`config.mk`:
```
export PLATFORM = asap7
export DESIGN_NAME = noc_link_vc_scheduler
export DESIGN_NICKNAME = d
export VERILOG_FILES = /design/src/rtl/noc_link_vc_scheduler.sv
export SDC_FILE = /design/constraint.sdc
export NUM_CORES = 1
export LEC_CHECK = 0
export BUFFER_PORTS_ARGS = -buffer_cell BUFx2_ASAP7_75t_R
export CORE_MARGIN = 2.5
export CORE_UTILIZATION = 28
export CORNER = BC
export DETAILED_ROUTE_END_ITERATION = 10
export GPL_TIMING_DRIVEN = 0
export PLACE_DENSITY = 0.47
export SLEW_MARGIN = 20
export SYNTH_ARGS = -nofsm -noshare
export SYNTH_HDL_FRONTEND = slang
export SYNTH_SLANG_ARGS = --single-unit
export TNS_END_PERCENT = 100
```
`constraint.sdc`:
```
# times in ps, capacitances in fF
create_clock -name noc_clk -period 180 [get_ports noc_clk]
set_input_delay 36 -clock noc_clk [delete_from_list [all_inputs] [get_ports noc_clk]]
set_output_delay 36 -clock noc_clk [all_outputs]
set_load 1 [all_outputs]
```
`src/rtl/noc_link_vc_scheduler.sv`:
```
// noc_link_vc_scheduler: credit-based round-robin VC link scheduler; define NOC_LINK_PACKET_LOCK_EN for wormhole packet lock
`ifndef Noc_VC_Channel
`define Noc_VC_Channel 2
`endif
module noc_link_vc_scheduler #(
  parameter int CHANNELS     = `Noc_VC_Channel,
  parameter int CREDIT_DEPTH = 4,
  parameter int VC_W         = (CHANNELS > 1) ? $clog2(CHANNELS) : 1,
  parameter int CREDIT_W     = $clog2(CREDIT_DEPTH + 1)
) (
  input  logic                noc_clk,
  input  logic                noc_rst,
  input  logic [CHANNELS-1:0] flit_valid,
  input  logic [CHANNELS-1:0] flit_tail,
  output logic [CHANNELS-1:0] flit_pop,
  input  logic [CHANNELS-1:0] credit_return,
  output logic [CHANNELS-1:0] vc_ready,
  output logic                link_valid,
  output logic [VC_W-1:0]     link_vc,
  output logic                link_tail,
  output logic                credit_overflow
);
  logic [CREDIT_W-1:0] cred [CHANNELS];
  logic [VC_W-1:0] rr_ptr, win, idx;
  logic [CHANNELS-1:0] eligible, cand, ovf_hit;
  logic grant;
`ifdef NOC_LINK_PACKET_LOCK_EN
  typedef enum logic {IDLE, LOCKED} state_t;
  state_t state;
  logic [VC_W-1:0] lock_vc;
  assign cand = (state == LOCKED) ? eligible & (CHANNELS'(1) << lock_vc) : eligible;
`else
  assign cand = eligible;
`endif
  always_comb begin
    vc_ready = '0;
    ovf_hit = '0;
    for (int v = 0; v < CHANNELS; v++) begin
      vc_ready[v] = cred[v] != '0;
      ovf_hit[v] = credit_return[v] & ~flit_pop[v] & (cred[v] == CREDIT_W'(CREDIT_DEPTH));
    end
  end
  assign eligible = flit_valid & vc_ready;
  // descending scan so the smallest offset from rr_ptr+1 wins
  always_comb begin
    grant = 1'b0;
    win = '0;
    idx = '0;
    for (int k = CHANNELS; k >= 1; k--) begin
      idx = VC_W'((int'(rr_ptr) + k) % CHANNELS);
      if (cand[idx]) begin
        grant = 1'b1;
        win = idx;
      end
    end
  end
  assign flit_pop = (grant && !noc_rst) ? CHANNELS'(1) << win : '0;
  always_ff @(posedge noc_clk) begin
    if (noc_rst) begin
      for (int v = 0; v < CHANNELS; v++) cred[v] <= CREDIT_W'(CREDIT_DEPTH);
      rr_ptr <= VC_W'(CHANNELS - 1);
      link_valid <= 1'b0;
      link_vc <= '0;
      link_tail <= 1'b0;
      credit_overflow <= 1'b0;
`ifdef NOC_LINK_PACKET_LOCK_EN
      state <= IDLE;
      lock_vc <= '0;
`endif
    end else begin
      for (int v = 0; v < CHANNELS; v++)
        if (flit_pop[v] && !credit_return[v]) cred[v] <= cred[v] - CREDIT_W'(1);
        else if (credit_return[v] && !flit_pop[v] && !ovf_hit[v]) cred[v] <= cred[v] + CREDIT_W'(1);
      credit_overflow <= credit_overflow | (|ovf_hit);
      link_valid <= grant;
      if (grant) begin
        rr_ptr <= win;
        link_vc <= win;
        link_tail <= flit_tail[win];
`ifdef NOC_LINK_PACKET_LOCK_EN
        state <= flit_tail[win] ? IDLE : LOCKED;
        lock_vc <= win;
`endif
      end
    end
  end
endmodule
```
==> run_summary.xml, run 1 <==
<?xml version="1.0" encoding="UTF-8"?>
<metrics>
  <group name="setup_path">
    <metric name="r2r-start" unit="">cred[0][0]</metric>
    <metric name="crit_buf_inv" unit="">1</metric>
    <metric name="timing.critical_path.cells" unit="">NAND3x2, AND2x4, AND3x4, BUFx6f</metric>
    <metric name="r2r_slack" unit="ps">5</metric>
    <metric name="crit_path_end_kind" unit="">primary output</metric>
    <metric name="setup.worst_path.start_class" unit="">flip-flop</metric>
    <metric name="crit_family" unit="">simple AND/OR/NAND/NOR gates</metric>
    <metric name="critPathKind" unit="">flip-flop to primary output</metric>
    <metric name="cp_max_fo" unit="">5</metric>
    <metric name="critical_path_arrival" unit="ps">154</metric>
    <metric name="worst_path_max_delay_cell" unit="">DFFHQNx2_ASAP7_75t_R</metric>
    <metric name="critical_path.max_stage_delay" unit="ps">48</metric>
    <metric name="worstRegToRegCells" unit="">7</metric>
    <metric name="worstPathRequired" unit="ps">144</metric>
    <metric name="critical_path.reg2reg.endpoint" unit="">cred[0][2]</metric>
  </group>
  <group name="sta">
    <metric name="finalWorstPathRequiredPeriod" unit="ps">189.6</metric>
    <metric name="totalNegativeSetupSlack" unit="ps">-16.72</metric>
    <metric name="whs" unit="ps">14.08</metric>
    <metric name="finalClockSkew" unit="ps">1.981</metric>
    <metric name="worst_pin_slew" unit="ps">39.12</metric>
    <metric name="timing.final.hold_violations" unit="">0</metric>
    <metric name="layout_setup_ws" unit="ps">-9.605</metric>
    <metric name="rsz0062_at_grt" unit="">yes</metric>
    <metric name="relSlewSlack" unit="%">87.78</metric>
    <metric name="setup_violations" unit="">2</metric>
    <metric name="period_share" unit="%">105.3</metric>
    <metric name="drv_slew" unit="">0</metric>
    <metric name="achievable-frequency" unit="GHz">5.274</metric>
  </group>
  <group name="yosys">
    <metric name="syn-instance-count" unit="">88</metric>
    <metric name="ys_async_sr_fraction" unit="%">0</metric>
    <metric name="register_bit_count_reported_by_yosys" unit="">11</metric>
    <metric name="count_of_different_cell_masters_after_synthesis" unit="">25</metric>
    <metric name="syn-cell-area" unit="um^2">11.33</metric>
    <metric name="avgSynthCellArea" unit="um^2">0.1287</metric>
    <metric name="synth.yosys.seq_area_share" unit="%">28.31</metric>
    <metric name="synth.top_cells.by_area" unit="">DFFHQNx1_ASAP7_75t_R (28%), NAND3x2_ASAP7_75t_R (7.7%), OA21x2_ASAP7_75t_R (7.2%), AOI21x1_ASAP7_75t_R (5.1%), AND3x1_ASAP7_75t_R (4.6%)</metric>
    <metric name="netlist.area_leader.share" unit="%">28.31</metric>
    <metric name="synth.net_count" unit="">96</metric>
    <metric name="synth_area_leader_cell" unit="">DFFHQNx1_ASAP7_75t_R</metric>
    <metric name="synth.cells.most_frequent" unit="">INVx1_ASAP7_75t_R (12), DFFHQNx1_ASAP7_75t_R (11), OA21x2_ASAP7_75t_R (8)</metric>
    <metric name="post-synth-top-count-cell" unit="">INVx1_ASAP7_75t_R</metric>
    <metric name="synthesis.yosys.warnings" unit="">1</metric>
    <metric name="synth_flop_cell" unit="">DFFHQNx1_ASAP7_75t_R</metric>
  </group>
  <group name="final_layout">
    <metric name="final_core_utilization" unit="%">41.38</metric>
    <metric name="nFillCells" unit="">210</metric>
    <metric name="num_antenna_cells" unit="">0</metric>
    <metric name="flow.area_growth_from_synthesis" unit="%">37.06</metric>
    <metric name="layout.cells.non_filler" unit="">163</metric>
    <metric name="final_layout_size_suffix_gt1_share" unit="%">52.94</metric>
    <metric name="final_net_count" unit="">128</metric>
    <metric name="multi_input_area" unit="um^2">7.377</metric>
    <metric name="final-seq-area" unit="um^2">3.251</metric>
  </group>
  <group name="cts">
    <metric name="clk_latency" unit="ps">30</metric>
    <metric name="post_cts_hold_fix_bufs" unit="">0</metric>
    <metric name="clock_sinks" unit="">11</metric>
    <metric name="numCtsBuffers" unit="">3</metric>
    <metric name="htree_levels" unit="">1</metric>
    <metric name="tritoncts" unit="">built</metric>
    <metric name="clock_transition_at_the_register_clock_pins_on_the_worst_setup_and_hold_paths_after_cts" unit="ps">17</metric>
    <metric name="cts_root_buf" unit="">BUFx2_ASAP7_75t_R</metric>
    <metric name="max-clock-path-buffers" unit="">2</metric>
  </group>
  <group name="power_and_ir_drop">
    <metric name="combPwrFrac" unit="%">46.9</metric>
    <metric name="seq_power_share" unit="%">35.0</metric>
    <metric name="vdd.ir_drop.worst" unit="uV">3802</metric>
    <metric name="total_power" unit="W">0.0003473</metric>
    <metric name="power_switching" unit="W">0.0001188</metric>
    <metric name="power_density" unit="mW/mm^2">22370</metric>
    <metric name="leakage_power_of_the_design" unit="nW">10.78</metric>
    <metric name="power_switching_share" unit="%">34.20</metric>
    <metric name="clkPwrFrac" unit="%">18.1</metric>
    <metric name="internal_pwr_total" unit="W">0.0002285</metric>
  </group>
  <group name="route">
    <metric name="post_drt_via_cell_ratio" unit="">5.454</metric>
    <metric name="wl" unit="um">259</metric>
    <metric name="routed_wl_per_cell" unit="um">1.589</metric>
    <metric name="drt_iter0_markers" unit="">12</metric>
    <metric name="drtPass1Iterations" unit="">2</metric>
    <metric name="remaining_drc_errors" unit="">0</metric>
    <metric name="postRouteAntennaNets" unit="">0</metric>
    <metric name="via_count" unit="">889</metric>
  </group>
  <group name="floorplan">
    <metric name="die_h" unit="um">11.36</metric>
    <metric name="die-width" unit="um">11.36</metric>
    <metric name="initial_utilization" unit="%">30.19</metric>
    <metric name="floorplan.rows" unit="">22</metric>
    <metric name="placeableCoreArea" unit="um^2">37.53</metric>
    <metric name="floorplan.die_area" unit="um^2">129.1</metric>
    <metric name="i_o_pin_cnt" unit="">16</metric>
  </group>
  <group name="place">
    <metric name="place.gp.congestion" unit="">0.4599</metric>
    <metric name="dpl.hpwl" unit="um">193.5</metric>
    <metric name="dp.cells" unit="">146</metric>
    <metric name="placement.io_buffers" unit="">14</metric>
  </group>
  <group name="global_routing">
    <metric name="gr-total-overflow" unit="">0</metric>
    <metric name="grt_first_pass_wirelength" unit="um">425</metric>
    <metric name="groute.usage.overall" unit="%">2.640</metric>
    <metric name="via_count_of_the_first_global_routing_pass" unit="">868</metric>
    <metric name="largest_net_degree_at_the_start_of_global_routing" unit="">9</metric>
  </group>
  <group name="min_path">
    <metric name="timing.hold.worst_path_depth" unit="">2</metric>
    <metric name="holdPathEnd" unit="">cred[0][1]</metric>
    <metric name="holdCritStartpoint" unit="">noc_rst</metric>
    <metric name="timing.hold.worst.class" unit="">input pin to flip-flop</metric>
  </group>
  <group name="run_status">
    <metric name="run_status" unit="">finished, violations left</metric>
    <metric name="violated_checks" unit="">setup timing</metric>
  </group>
  <group name="flow_run">
    <metric name="drv.max_cap_violation_count" unit="">0</metric>
  </group>
</metrics>
-- sequential cells by signal (all words and copies together) (netlist names) --
signal and count:
cred 6, link_valid 1, credit_overflow 1, link_vc 1
link_tail 1, rr_ptr 1
-- area by class of cell --
type                            instances  share of cell area (%)
Inverter                               12                   3.380
Sequential cell                        11                   20.94
Timing Repair Buffer                   27                   14.46
Buffer                                  4                   3.568
Tap cell                               44                   8.263
Clock buffer                            4                   1.878
Multi-Input combinational cell         61                   47.51
-- what timing repair did --
item                                    in CTS  in global routing
endpoints found under the setup margin       2                  2
gates resized for setup                     10                  0
setup buffers                               11                  2
pin swaps                                    6                  2
-- layout by cell type, fill, tap and decap left out, types with 3 or more instances in the layout --
cell type	instances
INVx1_ASAP7_75t_R	12
AND3x1_ASAP7_75t_R	5
OAI21x1_ASAP7_75t_R	4
OR3x1_ASAP7_75t_R	5
AO21x1_ASAP7_75t_R	6
OA21x2_ASAP7_75t_R	8
BUFx6f_ASAP7_75t_R	4
AOI21x1_ASAP7_75t_R	5
BUFx2_ASAP7_75t_R	16
DFFHQNx2_ASAP7_75t_R	3
DFFHQNx1_ASAP7_75t_R	8
AND2x2_ASAP7_75t_R	4
NAND3x2_ASAP7_75t_R	4
BUFx3_ASAP7_75t_R	14
NAND2x1_ASAP7_75t_R	4
-- worst max-delay path by stage --
stage,cells past startpoint,from,end,slack [ps]
2_1_floorplan,5,cred[0][2],cred[0][2],8
3_3_place_gp,4,cred[1][1],flit_pop[1],-1
3_5_place_dp,4,cred[1][1],flit_pop[1],0.4
4_1_cts,5,cred[1][0],flit_pop[1],-13
5_1_grt,4,cred[1][1],flit_pop[1],-14
6_report,4,cred[1][1],flit_pop[1],-10
-- layer usage --
| layer | part of all wire [%] | vias to the layer above | wire (um) | track usage, % |
|---|---|---|---|---|
| M6 | 0 | 0 | 0 | 0 |
| M5 | 3.5 | 0 | 9 | 0.9079 |
| M4 | 8.9 | 9 | 23 | 1.778 |
| M3 | 46 | 28 | 120 | 4.727 |
| M2 | 41 | 483 | 105 | 5.536 |
| M7 | 0 | - | 0 | 0 |
| M1 | - | 369 | - | - |
-- power groups by stage --
| stage | clock network (W) | logic (W) | registers [W] |
|---|---|---|---|
| 2_1_floorplan | 0 | 0.000111 | 0.000126 |
| 3_3_place_gp | 0 | 0.000132 | 0.000127 |
| 3_5_place_dp | 0 | 0.000133 | 0.000127 |
| 4_1_cts | 0.0000656 | 0.000161 | 0.000121 |
| 5_1_grt | 0.0000684 | 0.000171 | 0.000122 |
| 6_report | 0.0000629 | 0.000163 | 0.000121 |
-- cell families after synthesis --
| logic type | synth area share, % |
|---|---|
| buffers and inverters | 9.266 |
| AOI/OAI and AO/OA | 26.77 |
| DFF | 28.31 |
| and+or+nand+nor | 35.65 |
-- per-stage QoR --
stage / cell area (um^2) / setup slack [ps]
2_1_floorplan: 11.33 / 8.007
3_3_place_gp: 13.63 / -1.277
3_5_place_dp: 13.63 / 0.3511
4_1_cts: 15.35 / -12.78
5_1_grt: 15.53 / -14.26
6_report: 15.53 / -9.605
Power figures use the tool's default switching activity.
==> run 2, diff against run 1 <==
PLACE_DENSITY = 0.49   (was 0.47)
==> run 2 against run 1 <==
Against the previous run: the run still ends with setup timing unresolved; global-route usage is essentially flat; clock power down 1%; via count up 4.4%; critical endpoint unchanged.
==> run_summary.xml, run 2 (same netlist as run 1, synthesis figures left out) <==
<?xml version="1.0" encoding="UTF-8"?>
<metrics>
  <group name="power_and_ir_drop">
    <metric name="clkPwrFrac" unit="%">17.8</metric>
    <metric name="seq_power_share" unit="%">34.7</metric>
    <metric name="vdd.ir_drop.worst" unit="uV">4364</metric>
    <metric name="combPwrFrac" unit="%">47.5</metric>
    <metric name="internal_pwr_total" unit="W">0.0002313</metric>
    <metric name="power_density" unit="mW/mm^2">22250</metric>
    <metric name="power_switching" unit="W">0.0001188</metric>
    <metric name="power_switching_share" unit="%">33.92</metric>
    <metric name="leakage_power_of_the_design" unit="nW">11.02</metric>
  </group>
  <group name="cts">
    <metric name="numCtsBuffers" unit="">3</metric>
    <metric name="clock_sinks" unit="">11</metric>
    <metric name="clock_transition_at_the_register_clock_pins_on_the_worst_setup_and_hold_paths_after_cts" unit="ps">16</metric>
    <metric name="tritoncts" unit="">built</metric>
    <metric name="cts_root_buf" unit="">BUFx2_ASAP7_75t_R</metric>
    <metric name="clk_latency" unit="ps">30</metric>
    <metric name="htree_levels" unit="">1</metric>
    <metric name="post_cts_hold_fix_bufs" unit="">0</metric>
    <metric name="max-clock-path-buffers" unit="">2</metric>
  </group>
  <group name="setup_path">
    <metric name="r2r_slack" unit="ps">6</metric>
    <metric name="endpoint" unit="">flit_pop[1]</metric>
    <metric name="critical_path.reg2reg.endpoint" unit="">cred[0][2]</metric>
    <metric name="setup.worst_path.start_class" unit="">flip-flop</metric>
    <metric name="crit_family" unit="">simple AND/OR/NAND/NOR gates</metric>
    <metric name="timing.critical_path.depth" unit="">4</metric>
    <metric name="critPathKind" unit="">flip-flop to primary output</metric>
    <metric name="crit_path_end_kind" unit="">primary output</metric>
    <metric name="worstPathRequired" unit="ps">144</metric>
    <metric name="cp_max_fo" unit="">4</metric>
    <metric name="critical_path.max_stage_delay" unit="ps">49</metric>
    <metric name="r2r-start" unit="">cred[0][1]</metric>
    <metric name="crit_buf_inv" unit="">1</metric>
    <metric name="critical_path_origin" unit="">cred[1][1]</metric>
    <metric name="worst_path_max_delay_cell" unit="">DFFHQNx2_ASAP7_75t_R</metric>
    <metric name="timing.critical_path.cells" unit="">NAND3x2, AND2x4, AND3x4, BUFx6f</metric>
    <metric name="critical_path_arrival" unit="ps">153</metric>
    <metric name="worstRegToRegCells" unit="">7</metric>
  </group>
  <group name="final_layout">
    <metric name="final_layout_size_suffix_gt1_share" unit="%">54.17</metric>
    <metric name="nFillCells" unit="">212</metric>
    <metric name="final_net_count" unit="">129</metric>
    <metric name="largest_reg_flops" unit="">6</metric>
    <metric name="layout.cells.most_common_list" unit="">BUFx2_ASAP7_75t_R (16), BUFx3_ASAP7_75t_R (15), INVx1_ASAP7_75t_R (12)</metric>
    <metric name="largest_register" unit="">cred</metric>
    <metric name="layout.cell_area.non_filler" unit="um^2">15.73</metric>
    <metric name="flow.area_growth_from_synthesis" unit="%">38.86</metric>
    <metric name="num_antenna_cells" unit="">0</metric>
    <metric name="final_common_cell" unit="">BUFx2_ASAP7_75t_R</metric>
  </group>
  <group name="place">
    <metric name="dpl.hpwl" unit="um">194.9</metric>
    <metric name="place.gp.congestion" unit="">0.4631</metric>
    <metric name="placement.io_buffers" unit="">14</metric>
    <metric name="placedInstanceArea" unit="um^2">13.63</metric>
  </group>
  <group name="sta">
    <metric name="period_share" unit="%">105.0</metric>
    <metric name="setup_violations" unit="">2</metric>
    <metric name="relSlewSlack" unit="%">88.05</metric>
    <metric name="achievable-frequency" unit="GHz">5.292</metric>
    <metric name="timing.final.hold_violations" unit="">0</metric>
    <metric name="finalClockSkew" unit="ps">1.735</metric>
    <metric name="rsz0062_at_grt" unit="">yes</metric>
    <metric name="finalWorstPathRequiredPeriod" unit="ps">189.0</metric>
    <metric name="worst_pin_slew" unit="ps">38.24</metric>
    <metric name="totalNegativeSetupSlack" unit="ps">-14.28</metric>
    <metric name="drv_slew" unit="">0</metric>
    <metric name="whs" unit="ps">14.33</metric>
    <metric name="layout_setup_ws" unit="ps">-8.970</metric>
  </group>
  <group name="run_status">
    <metric name="violated_checks" unit="">setup timing</metric>
    <metric name="run_status" unit="">finished, violations left</metric>
  </group>
  <group name="floorplan">
    <metric name="die-width" unit="um">11.36</metric>
    <metric name="floorplan.rows" unit="">22</metric>
    <metric name="initial_utilization" unit="%">30.19</metric>
    <metric name="i_o_pin_cnt" unit="">16</metric>
    <metric name="placeableCoreArea" unit="um^2">37.53</metric>
    <metric name="floorplan.die_area" unit="um^2">129.1</metric>
    <metric name="die_h" unit="um">11.36</metric>
  </group>
  <group name="global_routing">
    <metric name="largest_net_degree_at_the_start_of_global_routing" unit="">9</metric>
    <metric name="via_count_of_the_first_global_routing_pass" unit="">862</metric>
    <metric name="gr-total-overflow" unit="">0</metric>
    <metric name="groute.usage.overall" unit="%">2.628</metric>
    <metric name="grt_first_pass_wirelength" unit="um">417</metric>
  </group>
  <group name="route">
    <metric name="drtPass1Iterations" unit="">3</metric>
    <metric name="postRouteAntennaNets" unit="">0</metric>
    <metric name="m3WireLength" unit="um">118</metric>
    <metric name="wl" unit="um">261</metric>
    <metric name="via_count" unit="">928</metric>
    <metric name="dr_wl_m4" unit="um">31</metric>
    <metric name="post_drt_via_cell_ratio" unit="">5.659</metric>
    <metric name="drt-m2-wl" unit="um">102</metric>
    <metric name="routed_wl_per_cell" unit="um">1.591</metric>
    <metric name="drt_iter0_markers" unit="">21</metric>
    <metric name="remaining_drc_errors" unit="">0</metric>
  </group>
  <group name="min_path">
    <metric name="timing.hold.worst.class" unit="">input pin to flip-flop</metric>
    <metric name="holdCritStartpoint" unit="">noc_rst</metric>
  </group>
  <group name="flow_run">
    <metric name="drv.max_cap_violation_count" unit="">0</metric>
  </group>
</metrics>
run 2: cell count changes in the layout (fill, tap and decap cells not counted), sizes merged:
cell and change:
BUF +1
run 2: what timing repair did:
item / in CTS / in global routing
setup buffers: 14 / 1
gates resized for setup: 13 / 0
pin swaps: 9 / 2
endpoints found under the setup margin: 2 / 5
run 2: worst min-delay path by stage:
stage,slack (ps),to,cells past startpoint
after floorplan,45,cred[0][1],2
after global placement,45,link_vc,2
after detailed placement,45,link_vc,2
after CTS,14,cred[0][1],2
after global routing,14,cred[1][0],2
final,14,cred[1][0],2
run 2: metal layers:
metal	vias up	track usage [%]	part of all wire, %
M7	-	0	0
M6	0	0	0
M4	8	2.317	12
M5	0	0.5512	3.4
M3	39	4.872	45
M1	372	-	-
M2	509	5.146	39
run 2: power by group through the flow:
| stage | Sequential (W) | Clock [W] | Combinational [W] |
|---|---|---|---|
| after floorplan | 0.000126 | 0 | 0.000111 |
| after global placement | 0.000127 | 0 | 0.000132 |
| after detailed placement | 0.000127 | 0 | 0.000132 |
| after CTS | 0.000122 | 0.0000639 | 0.000169 |
| after global routing | 0.000122 | 0.0000666 | 0.000174 |
| final | 0.000121 | 0.0000622 | 0.000166 |
run 2: final cells by class:
| cell class | count | area [um^2] | share of cell area [%] |
|---|---|---|---|
| inverters | 12 | 0.5249 | 3.336 |
| repair buffers | 28 | 2.333 | 14.83 |
| clock buffers | 4 | 0.2916 | 1.854 |
| plain buffers | 4 | 0.5540 | 3.522 |
| flip-flops and latches | 11 | 3.251 | 20.67 |
| well taps | 44 | 1.283 | 8.156 |
| multi-input cells | 61 | 7.494 | 47.64 |
run 2: worst register-to-register path, delay by kind of cell (launching register included):
kind / cells / stage delay [ps]
AND/OR/NAND/NOR: 5 / 102
flip-flops: 1 / 39
buffers and inverters: 2 / 31
run 2: per-stage QoR:
stage                     total power (W)  cells  worst slack, ps  util, %
after CTS                       0.0003541    164           -9.243    42.07
after global routing            0.0003629    164           -13.09    41.92
after floorplan                 0.0002366     88            8.007        -
after detailed placement        0.0002596    146          -0.9137    36.32
after global placement          0.0002590    146           -1.153    36.32
final                           0.0003501    164           -8.970    41.92
==> run 3, diff against run 2 <==
CORE_MARGIN = 1   (was 2.5)
==> run 3 against run 2 <==
Against the previous run: the flow still finishes with violations (setup timing); clock power about the same; worst setup slack improved by 2.1 ps; register-to-register slack worse by 5 ps; clock skew shrank 0.21 ps; cell count is 0.61% higher; combinational power about the same; sequential power about the same; core utilization is 1.7 points lower; cell area is 0.28% higher; first-iteration DRC count decreased by 100%; critical path depth up 1; count of clock-buffer cells in the layout is the same; critical path type unchanged; highest routed layer unchanged.
==> run_summary.xml, run 3 (same netlist as run 1, synthesis figures left out) <==
<?xml version="1.0" encoding="UTF-8"?>
<metrics>
  <group name="run_status">
    <metric name="run_status" unit="">finished, violations left</metric>
    <metric name="violated_checks" unit="">setup timing</metric>
  </group>
  <group name="final_layout">
    <metric name="flow.area_growth_from_synthesis" unit="%">39.25</metric>
    <metric name="layout.cell_area.non_filler" unit="um^2">15.78</metric>
    <metric name="layout.cells.most_common_list" unit="">BUFx2_ASAP7_75t_R (15), BUFx3_ASAP7_75t_R (14), INVx1_ASAP7_75t_R (12)</metric>
    <metric name="nFillCells" unit="">226</metric>
    <metric name="final_core_utilization" unit="%">40.21</metric>
    <metric name="num_antenna_cells" unit="">0</metric>
    <metric name="final_net_count" unit="">128</metric>
    <metric name="final_common_cell" unit="">BUFx2_ASAP7_75t_R</metric>
    <metric name="final_layout_size_suffix_gt1_share" unit="%">53.78</metric>
    <metric name="largest_reg_flops" unit="">6</metric>
    <metric name="largest_register" unit="">cred</metric>
    <metric name="layout.cells.non_filler" unit="">165</metric>
  </group>
  <group name="global_routing">
    <metric name="via_count_of_the_first_global_routing_pass" unit="">946</metric>
    <metric name="grt_first_pass_wirelength" unit="um">405</metric>
    <metric name="largest_net_degree_at_the_start_of_global_routing" unit="">9</metric>
    <metric name="groute.usage.overall" unit="%">4.660</metric>
    <metric name="gr-total-overflow" unit="">0</metric>
  </group>
  <group name="cts">
    <metric name="max-clock-path-buffers" unit="">2</metric>
    <metric name="htree_levels" unit="">1</metric>
    <metric name="clock_transition_at_the_register_clock_pins_on_the_worst_setup_and_hold_paths_after_cts" unit="ps">16</metric>
    <metric name="clock_sinks" unit="">11</metric>
    <metric name="clk_latency" unit="ps">30</metric>
    <metric name="tritoncts" unit="">built</metric>
    <metric name="numCtsBuffers" unit="">3</metric>
    <metric name="post_cts_hold_fix_bufs" unit="">0</metric>
    <metric name="cts_root_buf" unit="">BUFx2_ASAP7_75t_R</metric>
  </group>
  <group name="power_and_ir_drop">
    <metric name="combPwrFrac" unit="%">47.3</metric>
    <metric name="internal_pwr_total" unit="W">0.0002305</metric>
    <metric name="vdd.ir_drop.worst" unit="uV">4529</metric>
    <metric name="seq_power_share" unit="%">34.9</metric>
    <metric name="clkPwrFrac" unit="%">17.8</metric>
    <metric name="power_switching" unit="W">0.0001185</metric>
    <metric name="power_switching_share" unit="%">33.95</metric>
    <metric name="leakage_power_of_the_design" unit="nW">11.20</metric>
    <metric name="power_density" unit="mW/mm^2">22130</metric>
  </group>
  <group name="setup_path">
    <metric name="critical_path.max_stage_delay" unit="ps">38</metric>
    <metric name="critPathKind" unit="">flip-flop to primary output</metric>
    <metric name="cp_max_fo" unit="">5</metric>
    <metric name="timing.critical_path.cells" unit="">BUFx6f, NAND3x2, NAND3x2, AND3x4, BUFx6f</metric>
    <metric name="crit_path_end_kind" unit="">primary output</metric>
    <metric name="setup.worst_path.start_class" unit="">flip-flop</metric>
    <metric name="worstPathRequired" unit="ps">144</metric>
    <metric name="crit_buf_inv" unit="">2</metric>
    <metric name="critical_path_arrival" unit="ps">151</metric>
    <metric name="crit_family" unit="">simple AND/OR/NAND/NOR gates</metric>
    <metric name="worst_path_max_delay_cell" unit="">DFFHQNx1_ASAP7_75t_R</metric>
  </group>
  <group name="place">
    <metric name="placement.io_buffers" unit="">14</metric>
    <metric name="placedInstanceArea" unit="um^2">13.69</metric>
    <metric name="place.gp.congestion" unit="">0.4776</metric>
    <metric name="dpl.hpwl" unit="um">168.8</metric>
    <metric name="dp.cells" unit="">148</metric>
  </group>
  <group name="flow_run">
    <metric name="drv.max_cap_violation_count" unit="">0</metric>
  </group>
  <group name="sta">
    <metric name="timing.final.hold_violations" unit="">0</metric>
    <metric name="worst_pin_slew" unit="ps">38.92</metric>
    <metric name="relSlewSlack" unit="%">87.84</metric>
    <metric name="finalClockSkew" unit="ps">1.526</metric>
    <metric name="drv_slew" unit="">0</metric>
    <metric name="rsz0062_at_grt" unit="">yes</metric>
    <metric name="finalWorstPathRequiredPeriod" unit="ps">186.9</metric>
    <metric name="totalNegativeSetupSlack" unit="ps">-13.19</metric>
    <metric name="period_share" unit="%">103.8</metric>
    <metric name="achievable-frequency" unit="GHz">5.351</metric>
    <metric name="setup_violations" unit="">2</metric>
    <metric name="layout_setup_ws" unit="ps">-6.888</metric>
  </group>
  <group name="floorplan">
    <metric name="placeableCoreArea" unit="um^2">39.23</metric>
    <metric name="initial_utilization" unit="%">28.87</metric>
    <metric name="floorplan.rows" unit="">23</metric>
    <metric name="floorplan.die_area" unit="um^2">69.89</metric>
    <metric name="i_o_pin_cnt" unit="">16</metric>
    <metric name="die-width" unit="um">8.360</metric>
    <metric name="die_h" unit="um">8.360</metric>
  </group>
  <group name="route">
    <metric name="remaining_drc_errors" unit="">0</metric>
    <metric name="m3WireLength" unit="um">128</metric>
    <metric name="via_count" unit="">960</metric>
    <metric name="drt_iter0_markers" unit="">0</metric>
    <metric name="wl" unit="um">240</metric>
    <metric name="post_drt_via_cell_ratio" unit="">5.818</metric>
    <metric name="drtPass1Iterations" unit="">1</metric>
    <metric name="dr_wl_m4" unit="um">13</metric>
    <metric name="routed_wl_per_cell" unit="um">1.455</metric>
    <metric name="drt-m2-wl" unit="um">88</metric>
    <metric name="postRouteAntennaNets" unit="">0</metric>
  </group>
  <group name="min_path">
    <metric name="timing.hold.worst.class" unit="">input pin to flip-flop</metric>
  </group>
</metrics>
==> run 3: metrics by stage <==
step	total power (W)	hold slack (ps)	worst slack [ps]
floorplan	0.0002366	45.21	8.007
finish	0.0003490	14.07	-6.888
global placement	0.0002586	44.73	1.611
global route	0.0003613	13.43	-12.46
detailed placement	0.0002587	45.12	1.082
CTS	0.0003510	13.76	-7.372
==> run 3: final timing paths <==
path / from / endpoint / slack [ps] / cells past startpoint
max reg2reg: cred[1][0] / cred[1][2] / 1 / 8
min reg2reg: link_vc / link_vc / 46 / 2
min: noc_rst / cred[0][1] / 14 / 2
max: cred[0][0] / flit_pop[1] / -7 / 5
==> run 3: what timing repair did <==
| item | 4_1_cts | 5_1_grt |
|---|---|---|
| pin swaps | 8 | 2 |
| setup buffers | 13 | 1 |
| setup endpoints to repair | 2 | 8 |
| resized for setup | 13 | 1 |
==> run 3: layer usage <==
metal | share of wire [%] | track usage [%] | vias up
M6 | 0 | 0 | 0
M5 | 3.8 | 1.398 | 0
M1 | - | - | 371
M2 | 37 | 9.032 | 528
M3 | 53 | 10.13 | 46
M7 | 0 | 0 | -
M4 | 5.4 | 2.057 | 15
==> run 3: layout make-up <==
class | instances | area (um^2) | area share (%)
multi-input combinational | 61 | 7.494 | 47.50
sequential | 11 | 3.251 | 20.61
timing repair buffer | 27 | 2.318 | 14.69
tap | 46 | 1.341 | 8.503
buffer | 4 | 0.5540 | 3.512
inverter | 12 | 0.5249 | 3.327
clock buffer | 4 | 0.2916 | 1.848
==> run 3: power groups by stage <==
stage / Clock, W / Combinational [W] / Sequential, W
6_report: 0.0000622 / 0.000165 / 0.000122
4_1_cts: 0.0000636 / 0.000165 / 0.000122
5_1_grt: 0.0000667 / 0.000172 / 0.000123
3_3_place_gp: 0 / 0.000132 / 0.000127
2_1_floorplan: 0 / 0.000111 / 0.000126
3_5_place_dp: 0 / 0.000132 / 0.000127
